## src/rtl/uart_pkg.sv

```systemverilog
// UART shared definitions: serializer FSM states and line constants.
// Used by both the TX and RX paths.
package uart_pkg;

    typedef enum logic [1:0] {
        IDLE,
        START,
        DATA,
        STOP
    } tx_state_t;

    localparam int   UART_DATA_BITS  = 8;
    localparam logic UART_IDLE_LEVEL = 1'b1;

endpackage

```

## src/rtl/sync_fifo.sv

```systemverilog
// Synchronous FIFO with registered storage and an up/down occupancy count.
// Ports: clk, rst (sync, active-high), push/din, pop/dout, count, full, empty.
module sync_fifo #(
    parameter int WIDTH = 8,
    parameter int DEPTH = 16,
    parameter int CNT_W = $clog2(DEPTH) + 1
) (
    input  logic             clk,
    input  logic             rst,
    input  logic             push,
    input  logic [WIDTH-1:0] din,
    input  logic             pop,
    output logic [WIDTH-1:0] dout,
    output logic [CNT_W-1:0] count,
    output logic             full,
    output logic             empty
);

    localparam int AW = $clog2(DEPTH);

    logic [WIDTH-1:0] mem [DEPTH];
    logic [AW-1:0]    wr_ptr;
    logic [AW-1:0]    rd_ptr;
    logic             do_push;
    logic             do_pop;

    assign full    = (count == CNT_W'(DEPTH));
    assign empty   = (count == '0);
    assign do_push = push && !full;
    assign do_pop  = pop && !empty;
    assign dout    = mem[rd_ptr];

    // Pointers wrap naturally since DEPTH is a power of two.
    always_ff @(posedge clk) begin
        if (rst) begin
            wr_ptr <= '0;
            rd_ptr <= '0;
            count  <= '0;
        end else begin
            if (do_push) wr_ptr <= wr_ptr + 1'b1;
            if (do_pop)  rd_ptr <= rd_ptr + 1'b1;
            if (do_push && !do_pop)
                count <= count + 1'b1;
            else if (do_pop && !do_push)
                count <= count - 1'b1;
        end
    end

    always_ff @(posedge clk) begin
        if (do_push) mem[wr_ptr] <= din;
    end

endmodule

```

## src/rtl/uart_tx_fifo.sv

```systemverilog
// FIFO-buffered 8N1 UART transmitter with a fixed clocks-per-bit rate.
// Ports: clk, rst, wr_valid/wr_data/wr_ready, tx, tx_busy, fifo_count/full/empty, overflow.
module uart_tx_fifo
    import uart_pkg::*;
#(
    parameter int CLKS_PER_BIT = 868,
    parameter int FIFO_DEPTH   = 16,
    parameter int CNT_W        = $clog2(FIFO_DEPTH) + 1
) (
    input  logic             clk,
    input  logic             rst,
    input  logic             wr_valid,
    input  logic [7:0]       wr_data,
    output logic             wr_ready,
    output logic             tx,
    output logic             tx_busy,
    output logic [CNT_W-1:0] fifo_count,
    output logic             fifo_full,
    output logic             fifo_empty,
    output logic             overflow
);

    localparam int BW = (CLKS_PER_BIT > 1) ? $clog2(CLKS_PER_BIT) : 1;
    localparam logic [BW-1:0] BAUD_MAX = BW'(CLKS_PER_BIT - 1);
    localparam logic [2:0]    LAST_BIT = 3'(UART_DATA_BITS - 1);

    tx_state_t                 state, state_n;
    logic [BW-1:0]             baud_cnt, baud_n;
    logic [2:0]                bit_idx, bit_idx_n;
    logic [UART_DATA_BITS-1:0] shift, shift_n;
    logic                      tx_n;
    logic                      push;
    logic                      pop;
    logic                      bit_end;
    logic [7:0]                fifo_dout;

    assign wr_ready = !fifo_full;
    assign push     = wr_valid && wr_ready;
    assign tx_busy  = (state != IDLE);
    assign bit_end  = (baud_cnt == BAUD_MAX);

    sync_fifo #(
        .WIDTH (8),
        .DEPTH (FIFO_DEPTH),
        .CNT_W (CNT_W)
    ) u_fifo (
        .clk   (clk),
        .rst   (rst),
        .push  (push),
        .din   (wr_data),
        .pop   (pop),
        .dout  (fifo_dout),
        .count (fifo_count),
        .full  (fifo_full),
        .empty (fifo_empty)
    );

    always_ff @(posedge clk) begin
        if (rst) begin
            state    <= IDLE;
            baud_cnt <= '0;
            bit_idx  <= '0;
            shift    <= '0;
            tx       <= UART_IDLE_LEVEL;
            overflow <= 1'b0;
        end else begin
            state    <= state_n;
            baud_cnt <= baud_n;
            bit_idx  <= bit_idx_n;
            shift    <= shift_n;
            tx       <= tx_n;
            if (wr_valid && !wr_ready) overflow <= 1'b1;
        end
    end

    always_comb begin
        state_n   = state;
        baud_n    = bit_end ? '0 : baud_cnt + 1'b1;
        bit_idx_n = bit_idx;
        shift_n   = shift;
        pop       = 1'b0;
        unique case (state)
            IDLE: begin
                baud_n = '0;
                if (!fifo_empty) begin
                    pop     = 1'b1;
                    shift_n = fifo_dout;
                    state_n = START;
                end
            end
            START: begin
                if (bit_end) begin
                    state_n   = DATA;
                    bit_idx_n = '0;
                end
            end
            DATA: begin
                if (bit_end) begin
                    shift_n = shift >> 1;
                    if (bit_idx == LAST_BIT)
                        state_n = STOP;
                    else
                        bit_idx_n = bit_idx + 1'b1;
                end
            end
            STOP: begin
                if (bit_end) begin
                    if (!fifo_empty) begin
                        pop     = 1'b1;
                        shift_n = fifo_dout;
                        state_n = START;
                    end else begin
                        state_n = IDLE;
                    end
                end
            end
            default: state_n = IDLE;
        endcase

        // tx is registered from the next state so the line level
        // lines up with the state that owns it.
        tx_n = UART_IDLE_LEVEL;
        unique case (state_n)
            START:   tx_n = 1'b0;
            DATA:    tx_n = shift_n[0];
            default: tx_n = UART_IDLE_LEVEL;
        endcase
    end

endmodule

```

## config.mk

```make
export PLATFORM = asap7
export DESIGN_NAME = uart_tx_fifo
export DESIGN_NICKNAME = d
export VERILOG_FILES = /design/src/rtl/uart_pkg.sv /design/src/rtl/sync_fifo.sv /design/src/rtl/uart_tx_fifo.sv
export SDC_FILE = /design/constraint.sdc
export NUM_CORES = 1
export LEC_CHECK = 0
export BUFFER_PORTS_ARGS = -buffer_cell BUFx2_ASAP7_75t_R
export CAP_MARGIN = 20
export CORE_UTILIZATION = 65
export CORNER = TC
export CTS_CLUSTER_SIZE = 24
export DETAILED_ROUTE_END_ITERATION = 12
export HOLD_SLACK_MARGIN = 5.0
export PLACE_DENSITY_LB_ADDON = 0.12
export SLEW_MARGIN = 20
export SYNTH_ARGS = -nofsm -noshare
export SYNTH_HDL_FRONTEND = slang
export SYNTH_SLANG_ARGS = --single-unit
```

## constraint.sdc

```tcl
# times in ps, capacitances in fF
create_clock -name clk -period 899 [get_ports clk]
set_clock_uncertainty 15 [all_clocks]
set_input_delay 89.9 -clock clk [delete_from_list [all_inputs] [get_ports clk]]
set_output_delay 89.9 -clock clk [all_outputs]
set_load 2 [all_outputs]
```

## asap7_excerpts/config.mk

```make
# Excerpt of asap7/config.mk
# A value set with ?= is a default, which the design's own settings replace.
export DONT_USE_CELLS          = *x1p*_ASAP7* *xp*_ASAP7*
export DONT_USE_CELLS          += SDF* ICG*
export IO_PLACER_H             ?= M4
export IO_PLACER_V             ?= M5
export MIN_ROUTING_LAYER       ?= M2
export MIN_CLK_ROUTING_LAYER   ?= M4
export MAX_ROUTING_LAYER       ?= M7
```

## asap7_excerpts/tech.lef

```lef
# Excerpt of asap7/lef/asap7_tech_1x_201209.lef
LAYER M1
  TYPE ROUTING ;
  DIRECTION VERTICAL ;
  PITCH 0.036 ;
  WIDTH 0.018 ;
END M1
LAYER M2
  TYPE ROUTING ;
  DIRECTION HORIZONTAL ;
  WIDTH 0.018 ;
  PITCH 0.045 0.036 ;
END M2
LAYER M3
  TYPE ROUTING ;
  DIRECTION VERTICAL ;
  PITCH 0.036 ;
  WIDTH 0.018 ;
END M3
LAYER M4
  TYPE ROUTING ;
  DIRECTION HORIZONTAL ;
  PITCH 0.048 ;
  WIDTH 0.024 ;
END M4
LAYER M5
  TYPE ROUTING ;
  DIRECTION VERTICAL ;
  PITCH 0.048 ;
  WIDTH 0.024 ;
END M5
LAYER M6
  TYPE ROUTING ;
  DIRECTION HORIZONTAL ;
  PITCH 0.064 ;
  WIDTH 0.032 ;
END M6
LAYER M7
  TYPE ROUTING ;
  DIRECTION VERTICAL ;
  PITCH 0.064 ;
  WIDTH 0.032 ;
  TYPE ROUTING ;
  DIRECTION VERTICAL ;
END M7
# Excerpt of asap7/lef/asap7sc7p5t_28_R_1x_220121a.lef
SITE asap7sc7p5t
  CLASS CORE ;
  SIZE 0.054 BY 0.270 ;
END asap7sc7p5t
```

## asap7_excerpts/setRC.tcl

```tcl
# Excerpt of asap7/setRC.tcl
# kohm/um and fF/um, for estimates until the routed wires are extracted.
set_layer_rc -layer M2 -resistance 4.62311E-02 -capacitance 1.84542E-01
set_layer_rc -layer M3 -resistance 3.63251E-02 -capacitance 1.53955E-01
set_layer_rc -layer M4 -resistance 2.03083E-02 -capacitance 1.89434E-01
set_layer_rc -layer M5 -resistance 1.93005E-02 -capacitance 1.71593E-01
set_layer_rc -layer M6 -resistance 1.18619E-02 -capacitance 1.76146E-01
set_layer_rc -layer M7 -resistance 1.25311E-02 -capacitance 1.47030E-01
set_wire_rc -signal -resistance 3.23151E-02 -capacitance 1.73323E-01
set_wire_rc -clock -resistance 5.13971E-02 -capacitance 1.44549E-01
```

## asap7_excerpts/cells.lib

```liberty
/* Parts of the Liberty data used for synthesis and timing (excerpt, values as in the source). It
   holds, for a selection of cell families, the type with the most total area after synthesis of run
   1. Some cells of the worst setup path after synthesis of run 1 are included. Delay tables are
   given for some arcs of that path. Further tables are examples, with their first few index points
   only. All files have the units and conditions of the first. Other cells, attributes and tables
   are omitted. */
/* asap7/lib/NLDM/asap7sc7p5t_AO_RVT_TT_nldm_211120.lib.gz */
library (asap7sc7p5t_AO_RVT_TT_nldm_211120) {
  delay_model : table_lookup;
  capacitive_load_unit (1,ff);
  leakage_power_unit : "1pW";
  time_unit : "1ps";
  voltage_unit : "1V";
  input_threshold_pct_fall : 50;
  input_threshold_pct_rise : 50;
  nom_temperature : 25;
  nom_voltage : 0.7;
  output_threshold_pct_fall : 50;
  output_threshold_pct_rise : 50;
  slew_lower_threshold_pct_fall : 10;
  slew_lower_threshold_pct_rise : 10;
  slew_upper_threshold_pct_fall : 90;
  slew_upper_threshold_pct_rise : 90;
  operating_conditions (PVT_0P7V_25C) {
    process : 1;
    temperature : 25;
    voltage : 0.7;
  }
  lu_table_template (delay_template_7x7_x1) {
    variable_1 : input_net_transition;
    variable_2 : total_output_net_capacitance;
  }
  power_lut_template (power_template_7x7_x1) {
    variable_1 : input_transition_time;
    variable_2 : total_output_net_capacitance;
  }
  cell (AO21x1_ASAP7_75t_R) {
    area : 0.08748;
    leakage_power () {
      value : 121.333;
    }
    pin (Y) {
      direction : output;
      function : "(A1 * A2) + (B)";
      timing () {
        related_pin : "A2";
        timing_sense : positive_unate;
        timing_type : combinational;
        cell_fall (delay_template_7x7_x1) {
          index_1 ("5, 10, 20, 40, 80, 160, 320");
          index_2 ("0.72, 1.44, 2.88, 5.76, 11.52, 23.04, 46.08");
          values ( \
            "18.8993, 21.9158, 27.1458, 36.7926, 55.5609, 92.9036, 167.492", \
            "20.3209, 23.341, 28.467, 38.1198, 56.8965, 94.2451, 168.837", \
            "23.3386, 26.3504, 31.5679, 41.2373, 60.0472, 97.4092, 171.982", \
            "28.2761, 31.4172, 36.8163, 46.514, 65.2414, 102.576, 177.176", \
            "35.1346, 38.3814, 43.853, 53.7463, 72.7057, 110.02, 184.604", \
            "44.605, 48.0888, 53.7249, 63.6852, 82.6602, 120.276, 195.039", \
            "57.8188, 61.7924, 67.9445, 78.1838, 97.1148, 134.594, 209.28" \
          );
        }
      }
      internal_power () {
        related_pin : "B";
        when : "(!A1 * !A2)";
        rise_power (power_template_7x7_x1) {
          index_1 ("5, 10, 20");
          index_2 ("0.72, 1.44, 2.88");
          values ( \
            "0.101072, 0.105126, 0.108445", \
            "0.096912, 0.100737, 0.104178", \
            "0.092836, 0.0960597, 0.100402" \
          );
        }
      }
    }
    pin (A1) {
      direction : input;
      capacitance : 0.556025;
      rise_capacitance : 0.556025;
      fall_capacitance : 0.547479;
    }
    pin (A2) {
      direction : input;
      capacitance : 0.57002;
      rise_capacitance : 0.57002;
      fall_capacitance : 0.56961;
    }
    pin (B) {
      direction : input;
      capacitance : 0.570737;
      rise_capacitance : 0.56451;
      fall_capacitance : 0.570737;
    }
  }
}
/* asap7/lib/NLDM/asap7sc7p5t_INVBUF_RVT_TT_nldm_220122.lib.gz */
library (asap7sc7p5t_INVBUF_RVT_TT_nldm_211120) {
  lu_table_template (delay_template_7x7_x1) {
    variable_1 : input_net_transition;
    variable_2 : total_output_net_capacitance;
  }
  cell (BUFx3_ASAP7_75t_R) {
    area : 0.08748;
    pin (Y) {
      direction : output;
      function : "A";
      timing () {
        related_pin : "A";
        timing_sense : positive_unate;
        timing_type : combinational;
        cell_fall (delay_template_7x7_x1) {
          index_1 ("5, 10, 20, 40, 80, 160, 320");
          index_2 ("1.44, 2.88, 5.76, 11.52, 23.04, 46.08, 92.16");
          values ( \
            "16.6395, 18.8667, 22.6254, 29.2754, 41.9648, 67.0208, 116.975", \
            "18.3329, 20.5664, 24.3236, 30.9962, 43.6936, 68.7655, 118.733", \
            "22.0225, 24.2364, 27.9728, 34.4761, 47.1618, 72.2073, 122.171", \
            "28.2286, 30.5576, 34.4179, 41.1153, 53.6814, 78.6843, 128.637", \
            "36.802, 39.3076, 43.3931, 50.3196, 63.009, 88.0221, 137.98", \
            "48.5232, 51.374, 55.7983, 62.9923, 75.8811, 100.929, 150.946", \
            "64.3952, 67.6884, 72.6856, 80.5673, 93.6845, 118.575, 168.232" \
          );
        }
      }
    }
    pin (A) {
      direction : input;
      capacitance : 0.62959;
      rise_capacitance : 0.62959;
      fall_capacitance : 0.629566;
    }
  }
}
/* asap7/lib/NLDM/asap7sc7p5t_SEQ_RVT_TT_nldm_220123.lib */
library (asap7sc7p5t_SEQ_RVT_TT_nldm_220123) {
  power_lut_template (passive_power_template_7x1) {
    variable_1 : input_transition_time;
  }
  cell (DFFHQNx1_ASAP7_75t_R) {
    area : 0.2916;
    leakage_power () {
      value : 229.737;
    }
    pin (QN) {
      direction : output;
      function : "IQN";
    }
    pin (CLK) {
      direction : input;
      capacitance : 0.474736;
      rise_capacitance : 0.474467;
      fall_capacitance : 0.474736;
      internal_power () {
        when : "(!D * !QN)";
        fall_power (passive_power_template_7x1) {
          index_1 ("5, 10");
          values ( \
            "0.573837, 0.570405" \
          );
        }
      }
    }
    pin (D) {
      direction : input;
      capacitance : 0.558822;
      rise_capacitance : 0.558822;
      fall_capacitance : 0.555706;
    }
    ff (IQN,IQNN) {
      clocked_on : "CLK";
      next_state : "!D";
    }
  }
}
/* asap7/lib/NLDM/asap7sc7p5t_SIMPLE_RVT_TT_nldm_211120.lib.gz */
library (asap7sc7p5t_SIMPLE_RVT_TT_nldm_211120) {
  cell (AND2x2_ASAP7_75t_R) {
    area : 0.08748;
    leakage_power () {
      value : 149.786;
    }
    pin (Y) {
      direction : output;
      function : "(A * B)";
    }
    pin (A) {
      direction : input;
      capacitance : 0.483326;
      rise_capacitance : 0.483326;
      fall_capacitance : 0.470103;
    }
    pin (B) {
      direction : input;
      capacitance : 0.526322;
      rise_capacitance : 0.526025;
      fall_capacitance : 0.526322;
    }
  }
  cell (NAND2x1_ASAP7_75t_R) {
    area : 0.08748;
    leakage_power () {
      value : 91.2355;
    }
    pin (Y) {
      direction : output;
      function : "(!A) + (!B)";
    }
    pin (A) {
      direction : input;
      capacitance : 0.990183;
      rise_capacitance : 0.990183;
      fall_capacitance : 0.953971;
    }
    pin (B) {
      direction : input;
      capacitance : 0.990331;
      rise_capacitance : 0.988843;
      fall_capacitance : 0.990331;
    }
  }
  cell (NOR2x1_ASAP7_75t_R) {
    area : 0.08748;
    leakage_power () {
      value : 82.0628;
    }
    pin (Y) {
      direction : output;
      function : "(!A * !B)";
    }
    pin (A) {
      direction : input;
      capacitance : 1.00136;
      rise_capacitance : 0.963743;
      fall_capacitance : 1.00136;
    }
    pin (B) {
      direction : input;
      capacitance : 1.01718;
      rise_capacitance : 1.01718;
      fall_capacitance : 1.01471;
    }
  }
}
```

## After elaboration in Yosys (flattened, before gate mapping)

Memory sizes are Yosys's and may differ from the RTL's. A register that Yosys moved wholly into a read port is not among the register bits.
Cells that the tools add are included.

| storage, ports and cells | value |
|---|---|
| register bits after elaboration | 38 |
| RAM bits | 128 |
| input bits | 11 |
| output and inout bits | 11 |
| logic and storage cells | 73 |
| memories kept | 1 |

| cells by class | value |
|---|---|
| $add $sub $neg | 6 |
| equal/unequal tests | 12 |
| mux-type cells | 25 |
| reduce and logical (&&, ||, !) cells | 19 |

Memory list:

| name | depth | bits a word | read ports | clocked after memory_dff | write ports | line | RTL |
|---|---|---|---|---|---|---|---|
| u_fifo.mem | 16 | 8 | 1 | 1 | 1 | sync_fifo.sv:21 | `logic [WIDTH-1:0] mem [DEPTH];` |

Operators by type and width:

| operator | number |
|---|---|
| two-way mux 8 bit | 3 |
| one-hot mux 8 bit (3 select lines) | 1 |
| adder 10 x 1 -> 10 bit (second input constant) | 1 |
| == test 10 bit (second input constant) | 1 |
| two-way mux 2 bit | 5 |
| two-way mux 5 bit | 2 |
| two-way mux 3 bit | 3 |
| adder 4 x 1 -> 4 bit (second input constant) | 2 |
| two-way mux 4 bit | 2 |
| != test 2 bit (second input constant) | 4 |
| one-hot mux 2 bit (4 select lines) | 1 |
| == test 2 bit (second input constant) | 3 |
| logical AND 1 bit | 6 |
| one-hot mux 3 bit (2 select lines) | 1 |
| nonzero test 2 bit | 3 |
| adder 5 x 1 -> 5 bit (second input constant) | 1 |
| == test 5 bit (second input constant) | 1 |
| logical NOT 5 bit | 1 |
| two-way mux 1 bit | 5 |
| subtractor 5 x 1 -> 5 bit (second input constant) | 1 |
| == test 2 x 1 -> 1 bit (second input constant) | 2 |
| logical NOT 1 bit | 4 |
| one-hot mux 1 bit (2 select lines) | 2 |
| AND reduction 4 bit | 1 |
| other kinds (6) | 6 |

## Depth between registers and ports, before layout

Gate-level depths: netlist of run 1.

| depth | value |
|---|---|
| depth after elaboration | 8 |
| gate-level depth with buffers | 11 |
| mapped depth without buffers | 9 |

## By module

From an unflattened synthesis of run 1, not the netlist that was laid out.

| unflattened totals | value |
|---|---|
| cell total of the unflattened synthesis | 948 |
| area, all modules | 119.396 um^2 |

Modules (own cells, without submodules):

| module | times used | cells an instance | area an instance (um^2) | seq. area each (um^2) |
|---|---|---|---|---|
| sync_fifo | 1 | 788 | 99.406 | 42.282 |
| uart_tx_fifo | 1 | 160 | 19.989 | 7.290 |

## Least setup slack after synthesis of run 1

Ideal clock, no wire load.

| timing path | value |
|---|---|
| kind | register to register |
| from | register baud_cnt[0] |
| to | register u_fifo.count[4] |
| library setup time | 21.1 ps |
| arrival | 335.4 ps |
| data required time | 862.9 ps |
| slack | 527.5 ps |
| cell stages (with the launch flop) | 12 |
| path buffers | 2 |
| period minus slack after synthesis | 371.5 ps |
| path through | DFFHQNx1 > BUFx3 > NOR2x1 > AND4x1 > AO21x2 > AO21x1 > BUFx3 > FAx1 > OR4x1 > AO21x1 > AO21x1 > AOI21x1 |

| on the way | value |
|---|---|
| longest elaborated chain between the ends | 7 |
| elaborated cells between the ends (all ways) | 9 |
| those cells by class | eq/ne (1); mux (3); reduce/logical (5) |

Ends and longest elaborated chain:

| item | line | RTL |
|---|---|---|
| start: declaration | uart_tx_fifo.sv:28 | `logic [BW-1:0] baud_cnt, baud_n;` |
| start signal: assignment | uart_tx_fifo.sv:68 | `baud_cnt <= baud_n;` |
| == test 10 bit (*) | uart_tx_fifo.sv:40 | `assign bit_end = (baud_cnt == BAUD_MAX);` |
| two-way mux 1 bit (*) | uart_tx_fifo.sv:107 | `if (bit_end) begin` |
| one-hot mux 1 bit (2 select lines) (*) | uart_tx_fifo.sv:82 | `unique case (state)` |
| logical AND 1 bit (*) | sync_fifo.sv:30 | `assign do_pop = pop && !empty;` |
| logical NOT 1 bit | sync_fifo.sv:42 | `if (do_push && !do_pop)` |
| logical AND 1 bit | sync_fifo.sv:42 |  |
| two-way mux 5 bit / nonzero test 2 bit (equally long branches) | n/a |  |
| end signal: assignment | sync_fifo.sv:43 | `count <= count + 1'b1;` |
| end signal: assignment | sync_fifo.sv:45 | `count <= count - 1'b1;` |
| end: declaration | sync_fifo.sv:14 | `output logic [CNT_W-1:0] count,` |

Every way passes the cells marked *; elsewhere a longest branch is shown, timed or not.
A chain may end at the register's enable or synchronous reset.

## Use of the excerpt's cells after synthesis of run 1

Instances and area:

| library cell | number | total area (um^2) |
|---|---|---|
| DFFHQNx1 | 170 | 49.572 |
| AO21x1 | 143 | 12.510 |
| NOR2x1 | 103 | 9.010 |
| NAND2x1 | 73 | 6.386 |
| AND2x2 | 62 | 5.424 |
| BUFx3 | 19 | 1.662 |
| types not in the excerpt (32) | 344 | 33.826 |
| total | 914 | 118.390 |

## Cell delays on the worst setup path before layout of run 1

Ideal clock, no wire load.

| launch | value |
|---|---|
| kind | register to register |
| launch clock arrival | 0.0 ps |

Arc by arc:

| library cell | timing arc | transitions | slew at the input (ps) | load (fF) | arc delay (ps) | arrival at the output (ps) |
|---|---|---|---|---|---|---|
| DFFHQNx1 | CLK -> QN | rise -> fall | 0.0 | 0.63 | 43.0 | 43.0 |
| BUFx3 | A -> Y | fall -> fall | 18.0 | 5.19 | 26.5 | 69.5 |
| NOR2x1 | A -> Y | fall -> rise | 16.3 | 0.57 | 11.9 | 81.4 |
| AND4x1 | D -> Y | rise -> rise | 18.3 | 4.24 | 48.7 | 130.1 |
| AO21x2 | A1 -> Y | rise -> rise | 44.7 | 4.30 | 35.1 | 165.2 |
| AO21x1 | A2 -> Y | rise -> rise | 24.6 | 0.63 | 21.7 | 186.9 |
| BUFx3 | A -> Y | rise -> rise | 11.0 | 3.59 | 20.9 | 207.8 |
| FAx1 | CI -> CON | rise -> fall | 14.9 | 1.78 | 23.6 | 231.4 |
| OR4x1 | D -> Y | fall -> fall | 40.6 | 0.57 | 42.2 | 273.6 |
| AO21x1 | B -> Y | fall -> fall | 13.2 | 1.72 | 27.0 | 300.5 |
| AO21x1 | A2 -> Y | fall -> fall | 16.8 | 1.11 | 24.0 | 324.5 |
| AOI21x1 | A1 -> Y | fall -> rise | 12.7 | 0.56 | 10.9 | 335.4 |

| end of the path | value |
|---|---|
| arrival | 335.4 ps |
| data required time | 862.9 ps |
| slack | 527.5 ps |

==> results.cfg, run 1 <==
[placed_design]
gp_congestion = 0.563
placed_cells = 965
port_buffers = 21
dp_hpwl_um = 1470

[worst_setup_path]
cp-start-kind = flop
cp-end-kind = flop
path_class = reg2reg
cp_data_required_time_ps = 962
r2r_slack_ps = 361
worstPathMaxFanout = 58
cp.arrival_ps = 601

[layout]
layout_common_cells = DFFHQNx1 (168), AO21x1 (143), NOR2x1 (103)
final_common_cell = DFFHQNx1
num_antenna_cells = 0
drive_above_1_share_pct = 24.4
fin_nets = 898
syn2layout_area_growth_pct = 3.84
fin_cells = 997

[route]
vias = 7850
dr.max_layer_used = M5
drtAntennaViolNets = 0
dr.pass1.iters = 4
wl_per_cell_um = 2.20
drtIter0Drc = 279
wl_m3_um = 1140
drc = 0
wl_um = 2190
routed_via_density = 7.87
wl_m2_um = 818
wl_m4_um = 197

[timing]
period_share_pct = 59.9
setup_viol = 0
maxSlewViolCount = 0
slew_headroom_pct = 24.7
post-route-min-period_ps = 538
rsz0062_at_grt = false
finalSetupTns_ps = 0
worst_pin_slew_ps = 241
hold_viol_final = 0
timing.fmax_ghz = 1.86

[clock_network]
post_cts_resized = 0
htreeDepth = 4
cts_setup_buffers = 0
holdBufCountCts = 0
cts_tree = built
cts.sinks = 170
cts_buffers = 17
cts_buffer_depth = 2
clk_pin_slew_ps = 18
clock_latency_ps = 89
cts-root-buf = BUFx4

[synth]
ys_ff_latch = 170
synthCells = 914
syn_avg_cell_area_um2 = 0.130
syn_nets = 926
syn-cell-area_um2 = 118
yosysUniqueCellTypes = 38
ys_warn_count = 1
yosysSeqAreaShare_pct = 41.9

[status]
status = finished clean

[floorplanning]
rows = 49
dieArea_um2 = 240
ioPinCount = 22
initial_utilization_pct = 66.6
die_w_um = 15.5
core_um2 = 178
die_h_um = 15.5

[global_routing]
gr-total-overflow = 0
grt_pass1_vias = 6988
grt_max_degree = 59
grt_pass1_wl_um = 3480
grt.total_usage_pct = 11.2

[hold_path]
worstHoldStart = rst
holdCritPathClass = in2reg

[power]
p_leak_nw = 107
ir_drop_mv = 2.44
p_per_area_mw_per_mm2 = 7080

[run]
max-cap-violations = 0
[kinds of logic (layout without fill, tap and decap cells)]
| kind of cell | count (synthesis) | in the layout | share of synthesized area, % |
|---|---|---|---|
| and+or+nand+nor | 330 | 330 | 25.3 |
| AOI/OAI and AO/OA | 269 | 269 | 23.3 |
| DFF | 170 | 170 | 41.9 |
| buffers and inverters | 135 | 120 | 8.17 |
| xor gates and xnor gates | 9 | 9 | 1.22 |
| adders and majority gates | 1 | 1 | 0.172 |
[cells in the mapped netlist (all sizes together)]
cell,instances,area [um^2]
DFFHQN,170,49.6
AO21,148,13.0
NOR2,103,9.01
NAND2,74,6.53
BUF,69,6.72
INV,66,2.95
AND2,62,5.42
OA21,42,4.29
OA211,32,3.73
OR3,24,2.10
AND3,21,1.84
AND4,20,2.06
AO221,18,2.62
OR4,11,1.12
OAI21,8,0.933
AOI22,6,0.875
OAI22,6,0.875
OR2,6,0.525
XNOR2,6,0.962
AOI21,5,0.583
OR5,5,0.583
XOR2,3,0.481
AND5,2,0.408
NAND3,2,0.321
AO32,1,0.117
AOI211,1,0.175
FA,1,0.204
OA22,1,0.146
OA31,1,0.219
[worst max-delay path, stage by stage, from the launching register on]
cell	delay [ps]
DFFHQNx2	149
INVx1	153
OA211x2	93
OR3x1	31
AND4x1	18
OA21x2	23
AO221x1	30
[path summary, 6_finish.rpt]
path / end / depth (start not counted)
worst max-delay path: shift[2]$_SDFFE_PP0P_ / 6
worst min-delay path: u_fifo.count[2]$_SDFFE_PP0P_ / 2
worst max register to register: shift[2]$_SDFFE_PP0P_ / 6
worst min register to register: bit_idx[2]$_SDFFE_PP0P_ / 1
[final cells by class]
class | count | area (um^2)
fillers | 864 | 55.0
well taps | 98 | 2.86
clock inverters | 11 | 1.97
clock buffers | 21 | 4.80
flip-flops and latches | 170 | 49.6
inverters | 66 | 2.95
multi-input cells | 609 | 59.2
repair buffers | 22 | 1.62
[sequential cells by signal, summed over array words and instances, names as in the netlist, named ones only]
signal / count
bit_idx: 3
u_fifo.mem: 128
shift: 8
tx: 1
overflow: 1
baud_cnt: 10
u_fifo.rd_ptr: 4
u_fifo.wr_ptr: 4
u_fifo.count: 5
state: 2
[through the flow]
stage          instance area, um^2  util, %  total power, mW  hold WS [ps]  setup WS (ps)
2_1_floorplan                  118        -            0.628          44.1            528
6_report                       123     69.1            0.870          15.0            361
4_1_cts                        123     69.1            0.871          13.3            371
5_1_grt                        123     69.1            0.894          11.0            343
3_5_place_dp                   116     65.3            0.656          46.9            375
3_3_place_gp                   116     65.3            0.653          46.0            386
[report_power, final]
part | internal [mW] | switching, mW
registers | 0.304 | 0.0460
logic | 0.154 | 0.147
clock network | 0.122 | 0.0975
total | 0.580 | 0.290
[metal layers]
metal  up-vias  global-route usage, %
M1        3044                      -
M2        4321                   25.4
M3         440                   23.9
M4          45                   2.50
M5           0                   2.33
M6           0                      0
M7           -                      0
Power figures use the tool's default switching activity.
==> inputs of run 2 (changes only) <==
Settings changed: CORE_UTILIZATION 65 to 62.
Clock period 899 ps to 510 ps, I/O delays scaled along.
==> results.cfg, run 2 (synthesized netlist as in run 1, its figures left out) <==
[timing]
timing.fmax_ghz = 2.50
hold_viol_final = 0
maxSlewViolCount = 0
setup_viol = 0
rsz0062_at_grt = false
slew_headroom_pct = 26.4
finalSetupTns_ps = 0
period_share_pct = 78.3
worst_pin_slew_ps = 235
post-route-min-period_ps = 399

[power]
p_leak_nw = 109
ir_drop_mv = 5.75
p_int_mw = 1.06
pwr-share-seq_pct = 39.0
netSwitchingFraction_pct = 31.6
p_clk_share_pct = 25.9
p_per_area_mw_per_mm2 = 12500
p_comb_share_pct = 35.1
power_mw = 1.55
switchingPower_mw = 0.489

[worst_setup_path]
cp.arrival_ps = 453
cp-start-kind = flop
cp-end-kind = flop
worstPathMaxFanout = 7
path_class = reg2reg
cp_data_required_time_ps = 564

[clock_network]
clk_pin_slew_ps = 19
cts_buffers = 17
cts_setup_buffers = 0
post_cts_resized = 0
htreeDepth = 4
cts_buffer_depth = 2
cts_tree = built
clock_latency_ps = 85
cts-root-buf = BUFx4
cts.sinks = 170

[global_routing]
grt_pass1_wl_um = 3450
grt_max_degree = 58
grt.total_usage_pct = 10.7
grt_pass1_vias = 7039
gr-total-overflow = 0

[floorplanning]
rows = 50
die_w_um = 15.8
die_h_um = 15.8
ioPinCount = 22
initial_utilization_pct = 63.7
core_um2 = 186
dieArea_um2 = 250

[layout]
reg_top3 = u_fifo.mem (128), baud_cnt (10), shift (8)
largest_reg_flops = 128
layout_common_cells = DFFHQNx1 (168), AO21x1 (143), NOR2x1 (103)
top_register = u_fifo.mem
final_common_cell = DFFHQNx1
fin_nets = 914
drive_above_1_share_pct = 25.7
syn2layout_area_growth_pct = 4.58
num_antenna_cells = 0

[hold_path]
holdCritPathClass = in2reg

[status]
status = finished clean

[placed_design]
gp_congestion = 0.602
dp_hpwl_um = 1420
port_buffers = 21

[route]
wl_m2_um = 850
wl_per_cell_um = 2.12
wl_um = 2150
wl_m3_um = 1100
dr.pass1.iters = 4
drc = 0
drtAntennaViolNets = 0
routed_via_density = 7.56
drtIter0Drc = 196
wl_m4_um = 166
vias = 7676

[run]
max-cap-violations = 0
[run 2: final timing paths]
path                                start                           end  slack, ps  cells past startpoint
setup / recovery   baud_cnt[0]$_SDFF_PP0_  u_fifo.count[4]$_SDFFE_PP0P_        111                      9
hold / removal                 wr_data[3]    u_fifo.mem[5][3]$_DFFE_PP_         17                      3
setup reg to reg   baud_cnt[0]$_SDFF_PP0_  u_fifo.count[4]$_SDFFE_PP0P_        111                      9
hold reg to reg   bit_idx[2]$_SDFFE_PP0P_       bit_idx[2]$_SDFFE_PP0P_         47                      1
[run 2: what timing repair did]
action                                  CTS  global route
endpoints found under the setup margin    0             0
hold buffers                             12             1
endpoints found under the hold margin    83             1
[run 2: metrics by stage]
stage          hold slack (ps)  cells  util (%)  worst slack (ps)  area, um^2
2_1_floorplan             44.1    914         -               139         118
3_3_place_gp              46.3    970      62.7               123         116
3_5_place_dp              47.0    970      62.7               116         116
4_1_cts                   6.54   1014      66.6               115         124
5_1_grt                   15.7   1015      66.6               102         124
6_report                  17.0   1015      66.6               111         124
[run 2: final cells by class]
class                           instances  area [um^2]
Inverter                               66         2.95
Tap cell                              100         2.92
Multi-Input combinational cell        609         59.2
Sequential cell                       170         49.6
Clock buffer                           28         6.02
Fill cell                             961         62.1
Clock inverter                          4        0.350
Timing Repair Buffer                   38         2.83
[run 2: per-layer routing]
| metal | vias up | GRT usage (%) | share of wire, % |
|---|---|---|---|
| M3 | 365 | 22.5 | 51 |
| M6 | 0 | 0 | 0 |
| M1 | 3076 | - | - |
| M4 | 33 | 1.81 | 7.7 |
| M2 | 4202 | 25.4 | 39 |
| M5 | 0 | 2.36 | 1.9 |
| M7 | - | 0 | 0 |
[run 2: power by group through the flow]
stage / registers (mW) / clock network [mW] / logic (mW)
2_1_floorplan: 0.602 / 0 / 0.505
3_3_place_gp: 0.615 / 0 / 0.534
3_5_place_dp: 0.617 / 0 / 0.539
4_1_cts: 0.604 / 0.403 / 0.543
5_1_grt: 0.608 / 0.413 / 0.568
6_report: 0.603 / 0.401 / 0.544
[run 2: critical path: stages, from the launching register on]
cell	delay, ps
DFFHQNx1	77
NOR2x1	18
AND4x1	53
AO21x2	40
AO21x1	38
FAx1	34
OR4x1	43
AO21x1	28
AO21x1	25
AOI21x1	12
==> inputs of run 3 (changes only) <==
Settings changed: ABC_AREA from default to 1.
Clock period 510 ps to 401 ps, I/O delays scaled along.
==> results.cfg, run 3 <==
[timing]
hold_viol_final = 0
finalSetupTns_ps = 0
whs_ps = 8.89
worst_slack_ps = 27.5
post-route-min-period_ps = 373
worst_pin_slew_ps = 138
timing.fmax_ghz = 2.68
slew_headroom_pct = 56.9
rsz0062_at_grt = false
setup_viol = 0
maxSlewViolCount = 0
period_share_pct = 93.1

[worst_setup_path]
cp-end-kind = output port
r2r_slack_ps = 44
worstPathMaxFanout = 12
r2r_cells = 13
worstReg2RegStart = baud_cnt[4]$_SDFF_PP0_
cp-start-kind = flop
r2r_end = u_fifo.count[4]$_SDFFE_PP0P_
cp.arrival_ps = 318
cp_data_required_time_ps = 346
path_class = reg2out

[layout]
final_common_cell = DFFHQNx1
nFillCells = 993
top_register = u_fifo.mem
drive_above_1_share_pct = 28.6
final_cell_area_um2 = 128
reg_top3 = u_fifo.mem (128), baud_cnt (10), shift (8)
syn2layout_area_growth_pct = 7.62
fin_nets = 950
fin_cells = 1053
final_core_util_pct = 67.3
largest_reg_flops = 128
seq_area_um2 = 49.6
multiInputGateArea_um2 = 61.3
num_antenna_cells = 0
layout_common_cells = DFFHQNx1 (169), AO21x1 (155), NAND2x1 (131)

[route]
drc = 0
wl_um = 2220
drtIter0Drc = 116
routed_via_density = 7.43
vias = 7828
dr.max_layer_used = M5
wl_m3_um = 1120
drtAntennaViolNets = 0
wl_m2_um = 877
wl_per_cell_um = 2.11
dr.pass1.iters = 4
wl_m4_um = 194

[synth]
yosysTopAreaCell = DFFHQNx1
yosys.area_share.adder_pct = 0.172
synth_top_area_share_pct = 41.7
synth_ff_type = DFFHQNx1
syn_nets = 935
yosys.area_share.simple_pct = 21.8
syn-cell-area_um2 = 119
syn_avg_cell_area_um2 = 0.129
yosysMostFrequentCell = DFFHQNx1
ys_warn_count = 1
synthTopCellsByArea = DFFHQNx1 (42%), AO21x1 (11%), OA21x2 (11%), NAND2x1 (9.6%), AND3x1 (3.0%)
synth-compound-area-share_pct = 29.6
yosysUniqueCellTypes = 34
synthCells = 923
synth_comb_area_leader = compound AO/OA/AOI/OAI gates
ys_async_sr_fraction_pct = 0
synthXorXnorAreaFrac_pct = 0
yosys-top-cells-count = DFFHQNx1 (170), AO21x1 (155), NAND2x1 (131), OA21x2 (124), INVx1 (70)
yosysSeqAreaShare_pct = 41.7
ys_ff_latch = 170

[placed_design]
port_buffers = 21
place_ws_ps = 44.2
placed_cells = 1004
gp_congestion = 0.571
postPlaceCellArea_um2 = 120
dp_hpwl_um = 1480

[clock_network]
clk_pin_slew_ps = 18
cts_buffers = 17
cts_tree = built
cts_setup_buffers = 0
cts_buffer_depth = 2
cts.sinks = 170
htreeDepth = 4
cts-root-buf = BUFx4
clock_latency_ps = 86

[floorplanning]
initial_utilization_pct = 62.5
core_um2 = 190
ioPinCount = 22
die_w_um = 15.9
die_h_um = 15.9
dieArea_um2 = 251
rows = 51

[power]
switchingPower_mw = 0.672
p_int_mw = 1.35
p_leak_nw = 119
netSwitchingFraction_pct = 33.3
ir_drop_mv = 5.53
p_clk_share_pct = 26.1
pwr-share-seq_pct = 36.0
p_per_area_mw_per_mm2 = 15800
power_mw = 2.02
p_comb_share_pct = 37.9

[global_routing]
gr-total-overflow = 0
grt.total_usage_pct = 11.2
grt_pass1_wl_um = 3570
grt_max_degree = 53
grt_pass1_vias = 7343

[hold_path]
holdCritPathClass = in2reg
worstHoldStart = wr_data[1]
hold-path-endpoint = u_fifo.mem[15][1]$_DFFE_PP_
whs_path_depth = 3

[run]
max-cap-violations = 0

[status]
status = finished clean
run 3: cell types whose count changed after synthesis, moves of 11 or more:
cell     before  now
AND2x2       62   18
AND3x1       21   41
AND4x1       19    1
AO21x1      143  155
AO221x1      18    2
AOI21x1       5   29
NAND2x1      73  131
NAND2x2       1   16
NOR2x1      103   37
OA211x2      32    8
OA21x2       42  124
OAI21x1       8   21
OR3x1        24   10
OR4x1        11    0
run 3: layout make-up:
cell class	instances	area share [%]
tap	102	2.32
sequential	170	38.7
clock inverter	6	0.638
clock buffer	26	4.70
timing repair buffer	52	3.17
inverter	73	2.56
multi-input combinational	624	47.9
run 3: power by group through the flow:
stage / sequential, mW / clock (mW) / combinational, mW
2_1_floorplan: 0.734 / 0 / 0.684
3_3_place_gp: 0.743 / 0 / 0.751
3_5_place_dp: 0.744 / 0 / 0.759
4_1_cts: 0.727 / 0.528 / 0.765
5_1_grt: 0.731 / 0.543 / 0.802
6_report: 0.727 / 0.526 / 0.766
run 3: worst max-delay path by stage:
stage                                 start                            to
2_1_floorplan        baud_cnt[4]$_SDFF_PP0_  u_fifo.count[4]$_SDFFE_PP0P_
3_3_place_gp         baud_cnt[4]$_SDFF_PP0_  u_fifo.count[4]$_SDFFE_PP0P_
3_5_place_dp         baud_cnt[4]$_SDFF_PP0_  u_fifo.count[4]$_SDFFE_PP0P_
4_1_cts        u_fifo.count[2]$_SDFFE_PP0P_                    fifo_empty
5_1_grt        u_fifo.count[2]$_SDFFE_PP0P_                    fifo_empty
6_report       u_fifo.count[2]$_SDFFE_PP0P_                    fifo_empty
run 3: per-layer routing:
metal / GRT usage, % / vias to the layer above
M7: 0 / -
M6: 0 / 0
M5: 2.12 / 0
M4: 2.46 / 34
M3: 23.5 / 361
M2: 26.0 / 4318
M1: - / 3115
run 3: worst max-delay path, cell delays in order, from the launching register on:
cell and delay, ps:
DFFHQNx1 64, NAND2x2 24, NOR2x2 20, NAND2x1 59
INVx1 33, BUFx2 32
run 3: repair_timing:
| item | CTS | global route |
|---|---|---|
| resized for setup | 0 | 0 |
| hold buffers | 15 | 2 |
| endpoints found under the hold margin | 132 | 2 |
run 3: logic make-up after synthesis:
logic type,count (synthesis)
simple gates,272
compound gates,351
flops,170
fa+ha+maj,1
buf+inv,129
